$ cat config.mk
export PLATFORM = asap7
export DESIGN_NAME = gelato_warp_dispatcher
export DESIGN_NICKNAME = d
export VERILOG_FILES = /design/src/rtl/gelato_pkg.sv /design/src/rtl/gelato_prio_enc.sv /design/src/rtl/gelato_warp_dispatcher.sv
export SDC_FILE = /design/constraint.sdc
export NUM_CORES = 1
export LEC_CHECK = 0
export BUFFER_PORTS_ARGS = -buffer_cell BUFx2_ASAP7_75t_R
export CAP_MARGIN = 20
export CORE_MARGIN = 0.5
export CORE_UTILIZATION = 59
export CORNER = BC
export CTS_CLUSTER_DIAMETER = 40
export CTS_CLUSTER_SIZE = 30
export DETAILED_ROUTE_END_ITERATION = 10
export MAX_ROUTING_LAYER = M5
export PLACE_DENSITY = 0.87
export SYNTH_ARGS = -nofsm -noshare
export SYNTH_HDL_FRONTEND = slang
export SYNTH_HIERARCHICAL = 1
export SYNTH_MINIMUM_KEEP_SIZE = 0
export SYNTH_SLANG_ARGS = --single-unit
$ cat constraint.sdc
# times in ps, capacitances in fF
create_clock -name clk -period 410 [get_ports clk]
set_clock_uncertainty 5 [all_clocks]
set_input_delay 20.5 -clock clk [delete_from_list [all_inputs] [get_ports clk]]
set_output_delay 20.5 -clock clk [all_outputs]
set_load 2 [all_outputs]
$ cat src/rtl/gelato_pkg.sv
// Shared types and sizing for the gelato warp dispatcher.
// The top-level thread capacity THREAD_NUM is WARP_NUM*THREADS_PER_WARP.
package gelato_pkg;
  localparam int WARP_NUM         = 4;
  localparam int THREADS_PER_WARP = 32;
  localparam int ADDR_WIDTH       = 32;
  localparam int WORKER_WIDTH     = 16;
  localparam int THREAD_NUM       = WARP_NUM * THREADS_PER_WARP;

  typedef logic [$clog2(WARP_NUM)-1:0] warp_id_t;
  typedef logic [THREADS_PER_WARP-1:0] warp_mask_t;
  typedef logic [ADDR_WIDTH-1:0]       addr_t;
  typedef logic [WORKER_WIDTH-1:0]     worker_t;

  typedef enum logic [1:0] {IDLE, PICK, SEND} dispatch_state_e;
endpackage

$ cat src/rtl/gelato_prio_enc.sv
// Lowest-set-bit encoder: index of the least significant request plus an any flag.
module gelato_prio_enc #(
  parameter  int N = 4,
  localparam int W = (N > 1) ? $clog2(N) : 1
) (
  input  logic [N-1:0] req_i,
  output logic [W-1:0] idx_o,
  output logic         any_o
);
  always_comb begin
    idx_o = '0;
    any_o = |req_i;
    for (int i = N-1; i >= 0; i--)
      if (req_i[i]) idx_o = W'(i);
  end
endmodule

$ cat src/rtl/gelato_warp_dispatcher.sv
// Splits a kernel launch into warps and hands each one to a free hardware slot,
// one descriptor per handshake, with lane mask and global thread-id base.
module gelato_warp_dispatcher #(
  parameter int WARP_NUM         = 4,
  parameter int THREADS_PER_WARP = 32,
  parameter int ADDR_WIDTH       = 32,
  parameter int WORKER_WIDTH     = 16,
  localparam int IDW = (WARP_NUM > 1) ? $clog2(WARP_NUM) : 1
) (
  input  logic                        clk,
  input  logic                        rst_n,
  input  logic                        rdy,
  input  logic                        init_valid,
  output logic                        init_ready,
  input  logic [ADDR_WIDTH-1:0]       init_pc,
  input  logic [WORKER_WIDTH-1:0]     init_workers,
  input  logic [WARP_NUM-1:0]         warp_free,
  output logic                        warp_valid,
  input  logic                        warp_ready,
  output logic [IDW-1:0]              warp_id,
  output logic [ADDR_WIDTH-1:0]       warp_pc,
  output logic [THREADS_PER_WARP-1:0] warp_mask,
  output logic [WORKER_WIDTH-1:0]     warp_tid_base,
  output logic                        launch_done,
  output logic                        launch_err
);
  import gelato_pkg::*;

  localparam int CAP = WARP_NUM * THREADS_PER_WARP;
  localparam int CW  = $clog2(THREADS_PER_WARP) + 1;

  dispatch_state_e               state_q, state_d;
  logic [WORKER_WIDTH-1:0]       remaining_q, remaining_d;
  logic [WARP_NUM-1:0]           claimed_q, claimed_d, cand;
  logic                          valid_q, valid_d, done_q, done_d, err_q, err_d;
  logic [IDW-1:0]                id_q, id_d, pick_id;
  logic [ADDR_WIDTH-1:0]         pc_q, pc_d;
  logic [THREADS_PER_WARP-1:0]   mask_q, mask_d, chunk_mask;
  logic [WORKER_WIDTH-1:0]       tid_q, tid_d;
  logic [CW-1:0]                 chunk;
  logic                          pick_any;

  // A slot stays claimed until the scheduler reports it busy, so it is never reissued early.
  assign cand = warp_free & ~claimed_q;

  gelato_prio_enc #(.N(WARP_NUM)) u_prio (
    .req_i (cand),
    .idx_o (pick_id),
    .any_o (pick_any)
  );

  assign chunk = (remaining_q >= WORKER_WIDTH'(THREADS_PER_WARP)) ? CW'(THREADS_PER_WARP)
                                                                  : CW'(remaining_q);

  // Built bit by bit so a full warp never needs an overflowing shift.
  always_comb begin
    chunk_mask = '0;
    for (int i = 0; i < THREADS_PER_WARP; i++)
      chunk_mask[i] = (CW'(i) < chunk);
  end

  assign init_ready = (state_q == IDLE) & rdy;

  always_comb begin
    state_d     = state_q;
    remaining_d = remaining_q;
    claimed_d   = claimed_q & warp_free;
    valid_d     = valid_q;
    id_d        = id_q;
    pc_d        = pc_q;
    mask_d      = mask_q;
    tid_d       = tid_q;
    err_d       = err_q;
    done_d      = 1'b0;
    case (state_q)
      IDLE: if (init_valid && init_ready) begin
        pc_d  = init_pc;
        tid_d = '0;
        err_d = (32'(init_workers) > 32'(CAP));
        remaining_d = err_d ? WORKER_WIDTH'(CAP) : init_workers;
        if (init_workers == '0) done_d  = 1'b1;
        else                    state_d = PICK;
      end
      PICK: if (pick_any) begin
        id_d    = pick_id;
        mask_d  = chunk_mask;
        valid_d = 1'b1;
        state_d = SEND;
      end
      SEND: if (warp_ready) begin
        claimed_d[id_q] = 1'b1;
        remaining_d     = remaining_q - WORKER_WIDTH'(chunk);
        tid_d           = tid_q + WORKER_WIDTH'(THREADS_PER_WARP);
        valid_d         = 1'b0;
        if (remaining_d == '0) begin
          done_d  = 1'b1;
          state_d = IDLE;
        end else begin
          state_d = PICK;
        end
      end
      default: state_d = IDLE;
    endcase
  end

  always_ff @(posedge clk or negedge rst_n) begin
    if (!rst_n) begin
      state_q     <= IDLE;
      remaining_q <= '0;
      claimed_q   <= '0;
      valid_q     <= 1'b0;
      id_q        <= '0;
      pc_q        <= '0;
      mask_q      <= '0;
      tid_q       <= '0;
      done_q      <= 1'b0;
      err_q       <= 1'b0;
    end else if (rdy) begin
      state_q     <= state_d;
      remaining_q <= remaining_d;
      claimed_q   <= claimed_d;
      valid_q     <= valid_d;
      id_q        <= id_d;
      pc_q        <= pc_d;
      mask_q      <= mask_d;
      tid_q       <= tid_d;
      done_q      <= done_d;
      err_q       <= err_d;
    end
  end

  assign warp_valid    = valid_q;
  assign warp_id       = id_q;
  assign warp_pc       = pc_q;
  assign warp_mask     = mask_q;
  assign warp_tid_base = tid_q;
  assign launch_done   = done_q;
  assign launch_err    = err_q;
endmodule

==> flow_metrics.env, run 1 <==
export IMPL_status="finished with violations"
export IMPL_failed_checks="negative hold slack"
export IMPL_cts_max_level=3
export IMPL_wl_mm=1.68
export IMPL_slew_violations=0
export IMPL_synth_top_area_cell="DFFASRHQNx1"
export IMPL_cts_resized=0
export IMPL_grt_first_pass_wirelength_mm=2.72
export IMPL_netlist_cell_type_count=39
export IMPL_place_congestion=0.637
export IMPL_worstPathMaxFanout=22
export IMPL_power_total_uw=1490
export IMPL_antenna_cells=0
export IMPL_leakage_uw=0.0479
export IMPL_syn_avg_cell_area_sq_um=0.141
export IMPL_worstRegToRegCells=7
export IMPL_worst_setup_path_end_kind="register"
export IMPL_first_pass_iters=4
export IMPL_reg2reg_from="claimed_q[1]$_DFFE_PN0P_"
export IMPL_die_area_sq_um=153
export IMPL_ys_seq_area_share_pct=50.7
export IMPL_cts_hold_buf=81
export IMPL_die_x_microns=12.4
export IMPL_required_ps=440
export IMPL_pwr_density_cell_nw_per_um2=15200
export IMPL_setup_viol=0
export IMPL_cts_made_buffers=9
export IMPL_grt_max_degree=103
export IMPL_period_share_pct=62.2
export IMPL_place_hpwl_mm=1.13
export IMPL_num_rows=41
export IMPL_max_cap_violations=0
export IMPL_ys_flop_type="DFFASRHQNx1"
export IMPL_fin_tns_setup_ps=0
export IMPL_worstPathArrival_ps=286
export IMPL_syn_cell_area_sq_um=76.2
export IMPL_peakVddDrop_v=0.00990
export IMPL_drt_antenna_violating_nets=0
export IMPL_worstReg2RegEnd="warp_mask[1]$_DFFE_PN0P_"
export IMPL_cts_tree="done"
export IMPL_cts_setup_buffers=0
export IMPL_yosysTopAreaCellShare_pct=50.7
export IMPL_syn_to_final_growth_pct=28.9
export IMPL_r2r_setup_slack_ps=155
export IMPL_finalCriticalPeriod_ps=255
export IMPL_wl_per_cell_microns=1.81
export IMPL_dr_total_vias=6187
export IMPL_numPortBuffers=137
export IMPL_clock_path_buffers=2
export IMPL_initial_core_util_pct=61.0
export IMPL_drive_above_1_share_pct=35.5
export IMPL_synth_area_leaders="DFFASRHQNx1 (51%), AND3x1 (6.5%), AO21x1 (6.0%)"
export IMPL_clk_pin_slew_ps=23
export IMPL_ys_async_sr_fraction_pct=100
export IMPL_core_sq_um=125
export IMPL_clk_latency_ps=50
export IMPL_syn_inst=541
export IMPL_cts_num_sinks=102
export IMPL_avgViaCountPerCell=6.66
export IMPL_grt_pass1_vias=5816
export IMPL_ys_ff_latch=102
export IMPL_min_path_type="in -> async"
export IMPL_grt_usage_pct=18.1
export IMPL_path_class="reg -> reg"
export IMPL_root_buffer="BUFx4"
export IMPL_startpoint_type="register"
export IMPL_fmax_mhz=3920
export IMPL_hold_viol_final=13
export IMPL_rsz0062_at_grt="no"
export IMPL_whs_ps=-10.7
export IMPL_route_detailed_drc=0
export IMPL_grt_overflow_total=0
export IMPL_finish_instance_area_sq_um=98.2
export IMPL_worst_slew_pin_slew_ps=248
export IMPL_drt_initial_drc_count=164
export IMPL_yosys_warnings=33
export IMPL_max_slew_margin_pct=22.6
export IMPL_post_dp_cell_area_sq_um=90.5
export IMPL_die_h_microns=12.4
export IMPL_nets=900
export IMPL_ios=143
metrics by stage:
stage / setup WS, ps / cells / util, %
finish: 155 / 929 / 78.6
CTS: 154 / 929 / 78.6
global placement: 161 / 833 / 72.4
global route: 145 / 929 / 78.6
detailed placement: 157 / 833 / 72.4
floorplan: 202 / 646 / -
where the power goes:
group / switching [uW] / total, uW / internal [uW]
clock network: 121 / 223 / 102
logic: 357 / 655 / 297
registers: 92.6 / 615 / 523
cell type report:
cell class                      count  area, sq um
Clock buffer                       13         1.63
Tap cell                           82         2.39
Tie cell                          107         4.68
Multi-Input combinational cell    294         29.6
Timing Repair Buffer              223         16.4
Fill cell                         540         26.7
Sequential cell                   102         38.7
Inverter                          106         4.71
Clock inverter                      2        0.160
how the worst max path moves through the flow:
stage / endpoint / from
finish: warp_mask[1]$_DFFE_PN0P_ / claimed_q[1]$_DFFE_PN0P_
global route: warp_mask[1]$_DFFE_PN0P_ / claimed_q[1]$_DFFE_PN0P_
CTS: warp_mask[1]$_DFFE_PN0P_ / claimed_q[1]$_DFFE_PN0P_
detailed placement: warp_mask[2]$_DFFE_PN0P_ / claimed_q[1]$_DFFE_PN0P_
global placement: warp_mask[1]$_DFFE_PN0P_ / claimed_q[1]$_DFFE_PN0P_
floorplan: warp_mask[2]$_DFFE_PN0P_ / claimed_q[1]$_DFFE_PN0P_
sequential cells by signal, summed over array words and instances (netlist names):
name and flops:
warp_mask 32, claimed_q 4, warp_tid_base 11, launch_done 1, remaining_q 16, warp_valid 1, state_q 2, launch_err 1
warp_pc 32, warp_id 2
routing by layer:
| layer | routed length [microns] | global-route usage [%] |
|---|---|---|
| M2 | 524 | 32.1 |
| M3 | 868 | 28.9 |
| M4 | 232 | 3.74 |
| M5 | 54 | 3.48 |
| M6 | 0 | - |
| M7 | 0 | - |
cell usage in the layout (no fill, tap or decap), types with 13 or more instances in the layout:
master and instances:
AO21x1 52, AND2x2 18, AOI21x1 21, BUFx2 219, NAND2x1 18, AND3x1 57, OR4x1 13, TIEHIx1 102
DFFASRHQNx1 102, OR3x1 17, INVx1 103
synthesized netlist by cell type, types with 2 or more instances:
cell type      n
OR5x1          2
BUFx6f         4
OA21x2        10
AO21x1        52
AOI22x1        2
BUFx2         26
NAND3x1        2
AOI21x1       21
OR4x1         13
OR2x2         12
NAND2x1       18
BUFx3          5
AO32x1         6
AO22x1         3
BUFx4f         2
NOR2x1         6
INVx2          2
DFFASRHQNx1  102
INVx1        103
OR3x1         17
AO221x1        2
XNOR2x2        2
AND3x4         2
AND2x2        18
OAI22x1       12
AND3x1        57
OAI21x1       10
AND4x1         9
OA211x2       11
kinds of logic (layout without fill, tap and decap cells):
kind of cell	count (synthesis)	in the layout	synth area share (%)
compound gates	129	129	18.2
flops	102	102	50.7
other cells	2	107	0.115
xor+xnor	4	4	0.861
simple gates	161	161	19.7
buf+inv	143	344	10.3
critical path: stages, from the launching register on:
cell and delay, ps:
DFFASRHQNx1 45, AND2x2 22, OR4x2 34, AND4x1 48, BUFx3 42, AND2x2 21
AO21x1 17, NAND2x1 8
No activity file was read; power rests on OpenSTA's default activity.
==> run 2, diff against run 1 <==
--- a/config.mk
+++ b/config.mk
@@ -5,16 +5,17 @@
 export SDC_FILE = /design/constraint.sdc
 export NUM_CORES = 1
 export LEC_CHECK = 0
+export ABC_AREA = 1
 export BUFFER_PORTS_ARGS = -buffer_cell BUFx2_ASAP7_75t_R
 export CAP_MARGIN = 20
 export CORE_MARGIN = 0.5
-export CORE_UTILIZATION = 59
+export CORE_UTILIZATION = 55
 export CORNER = BC
 export CTS_CLUSTER_DIAMETER = 40
 export CTS_CLUSTER_SIZE = 30
 export DETAILED_ROUTE_END_ITERATION = 10
 export MAX_ROUTING_LAYER = M5
-export PLACE_DENSITY = 0.87
+export PLACE_DENSITY = 0.82
 export SYNTH_ARGS = -nofsm -noshare
 export SYNTH_HDL_FRONTEND = slang
 export SYNTH_HIERARCHICAL = 1
==> constraint.sdc (replaced) <==
# times in ps, capacitances in fF
create_clock -name clk -period 260 [get_ports clk]
set_clock_uncertainty 5 [all_clocks]
set_input_delay 13 -clock clk [delete_from_list [all_inputs] [get_ports clk]]
set_output_delay 13 -clock clk [all_outputs]
set_load 2 [all_outputs]
==> flow_metrics.env, run 2 <==
export IMPL_status="finished with violations"
export IMPL_failed_checks="negative hold slack"
export IMPL_route_detailed_drc=0
export IMPL_synth_most_common_cell="INVx1"
export IMPL_die_area_sq_um=173
export IMPL_worst_slew_pin_slew_ps=186
export IMPL_synth_common_cells="INVx1 (113), DFFASRHQNx1 (102), AO21x1 (54)"
export IMPL_layout_commonest_cell="BUFx2"
export IMPL_slew_violations=0
export IMPL_numPortBuffers=137
export IMPL_setup_viol=0
export IMPL_synth_area_leaders="DFFASRHQNx1 (48%), INVx1 (6.1%), AO21x1 (5.8%)"
export IMPL_seqCellArea_sq_um=38.7
export IMPL_syn_to_final_growth_pct=32.0
export IMPL_ys_flop_type="DFFASRHQNx1"
export IMPL_startpoint_type="register"
export IMPL_clk_pin_slew_ps=22
export IMPL_max_slew_margin_pct=41.7
export IMPL_worstPathArrival_ps=220
export IMPL_syn_inst=587
export IMPL_ys_async_sr_fraction_pct=100
export IMPL_pwr_density_cell_nw_per_um2=26200
export IMPL_drive_above_1_share_pct=35.5
export IMPL_grt_usage_pct=16.9
export IMPL_synth_top_area_cell="DFFASRHQNx1"
export IMPL_ios=143
export IMPL_peakVddDrop_v=0.00676
export IMPL_n_fill_cell=674
export IMPL_first_pass_iters=4
export IMPL_min_path_type="in -> async"
export IMPL_avgViaCountPerCell=6.43
export IMPL_finalCriticalPeriod_ps=238
export IMPL_required_ps=242
export IMPL_cp_slowest_cell="DFFASRHQNx1"
export IMPL_die_x_microns=13.1
export IMPL_leakage_uw=0.0510
export IMPL_grt_first_pass_wirelength_mm=2.94
export IMPL_multiInputGateArea_sq_um=35.0
export IMPL_worst_setup_path_end_kind="primary output"
export IMPL_initial_core_util_pct=56.4
export IMPL_clock_path_buffers=2
export IMPL_drt_antenna_violating_nets=0
export IMPL_power_total_uw=2800
export IMPL_yosysTopAreaCellShare_pct=47.7
export IMPL_nets=988
export IMPL_whs_ps=-1.42
export IMPL_grt_pass1_vias=6181
export IMPL_rsz0062_at_grt="no"
export IMPL_ys_ff_latch=102
export IMPL_grt_max_degree=103
export IMPL_hold_viol_final=3
export IMPL_core_sq_um=144
export IMPL_period_share_pct=91.5
export IMPL_max_cap_violations=0
export IMPL_r2r_setup_slack_ps=22
export IMPL_drt_initial_drc_count=159
export IMPL_ys_seq_area_share_pct=47.7
export IMPL_num_rows=44
export IMPL_path_class="reg -> out"
export IMPL_fmax_mhz=4200
export IMPL_wl_per_cell_microns=1.74
export IMPL_slowest_delay_ps=51
export IMPL_wl_mm=1.78
export IMPL_cts_made_buffers=9
export IMPL_place_hpwl_mm=1.19
export IMPL_syn_cell_area_sq_um=81.1
export IMPL_syn_avg_cell_area_sq_um=0.138
export IMPL_clk_latency_ps=49
export IMPL_antenna_cells=0
export IMPL_crit_chain="BUFx3, AND3x1, BUFx6f, BUFx2"
export IMPL_root_buffer="BUFx4"
export IMPL_netlist_cell_type_count=33
export IMPL_cts_num_sinks=102
export IMPL_cts_tree="done"
export IMPL_grt_overflow_total=0
export IMPL_cts_setup_buffers=0
export IMPL_place_congestion=0.631
export IMPL_fin_tns_setup_ps=0
export IMPL_cts_max_level=3
export IMPL_yosys_warnings=33
export IMPL_layout_common_cells="BUFx2 (247), INVx1 (113), DFFASRHQNx1 (102), TIEHIx1 (102), AO21x1 (54)"
export IMPL_worstPathMaxFanout=25
export IMPL_die_h_microns=13.1
export IMPL_dr_total_vias=6578
==> run 2: cell types whose count changed after synthesis, sizes merged, moves of 8 or more <==
cell / delta
AND4: -8
NAND3: +11
AND3: -12
OR4: -11
INV: +11
OA211: -11
OR3: -15
NAND2: +37
OAI21: +30
NOR2: +39
BUF: -9
==> run 2: worst paths after layout <==
check / startpoint / endpoint / cells past startpoint
min: rst_n / warp_mask[27]$_DFFE_PN0P_ / 4
max: state_q[0]$_DFFE_PN0P_ / init_ready / 4
max reg2reg: claimed_q[3]$_DFFE_PN0P_ / warp_mask[18]$_DFFE_PN0P_ / 8
max in group asynchronous: rst_n / warp_pc[27]$_DFFE_PN0P_ / 4
min in group clk: init_pc[20] / warp_pc[20]$_DFFE_PN0P_ / 5
min reg2reg: warp_mask[26]$_DFFE_PN0P_ / warp_mask[26]$_DFFE_PN0P_ / 1
==> run 2: timing repair <==
action	CTS	global route
resized for setup	0	0
hold endpoints to repair	150	0
hold buffers	109	0
==> run 2: area by class of cell <==
| class | count | share of cell area, % |
|---|---|---|
| sequential | 102 | 36.1 |
| inverter | 117 | 4.85 |
| multi-input combinational | 338 | 32.7 |
| tie | 107 | 4.37 |
| clock inverter | 1 | 0.0954 |
| timing repair buffer | 256 | 17.8 |
| tap | 88 | 2.40 |
| clock buffer | 14 | 1.69 |
==> run 2: worst max-delay path, delay by kind of cell, from the launching register on <==
| kind | cells | cell delay [ps] |
|---|---|---|
| simple gates | 1 | 44 |
| flops | 1 | 51 |
| buf+inv | 3 | 71 |
==> run 2: cell families after synthesis <==
family / after synthesis / share of synthesized area [%]
other: 2 / 0.108
AOI/OAI and AO/OA: 137 / 17.8
buffers and inverters: 145 / 9.10
DFF: 102 / 47.7
and+or+nand+nor: 199 / 24.9
xor gates and xnor gates: 2 / 0.396
==> run 2: through the flow <==
stage | cell area [sq um] | util (%) | hold WS (ps) | setup WS [ps] | cells
2_1_floorplan | 85.7 | - | -8.90 | 40.8 | 692
3_3_place_gp | 97.2 | 67.6 | 23.1 | 37.3 | 899
3_5_place_dp | 97.2 | 67.6 | 23.4 | 30.3 | 899
4_1_cts | 107 | 74.5 | 0.137 | 25.1 | 1023
5_1_grt | 107 | 74.5 | 0.0489 | 13.5 | 1023
6_report | 107 | 74.5 | -1.42 | 22.0 | 1023
==> run 2: power breakdown <==
group / internal [uW] / total [uW] / switching [uW]
clock: 177 / 367 / 190
sequential: 870 / 1010 / 142
combinational: 599 / 1420 / 820
total: 1650 / 2800 / 1150
==> run 2: metal layers <==
metal	share of wire, %	GRT usage (%)	wire (microns)
M3	52	27.4	930
M5	4.6	4.66	82
M7	0	-	0
M6	0	-	0
M4	11	2.96	188
M2	32	28.6	578
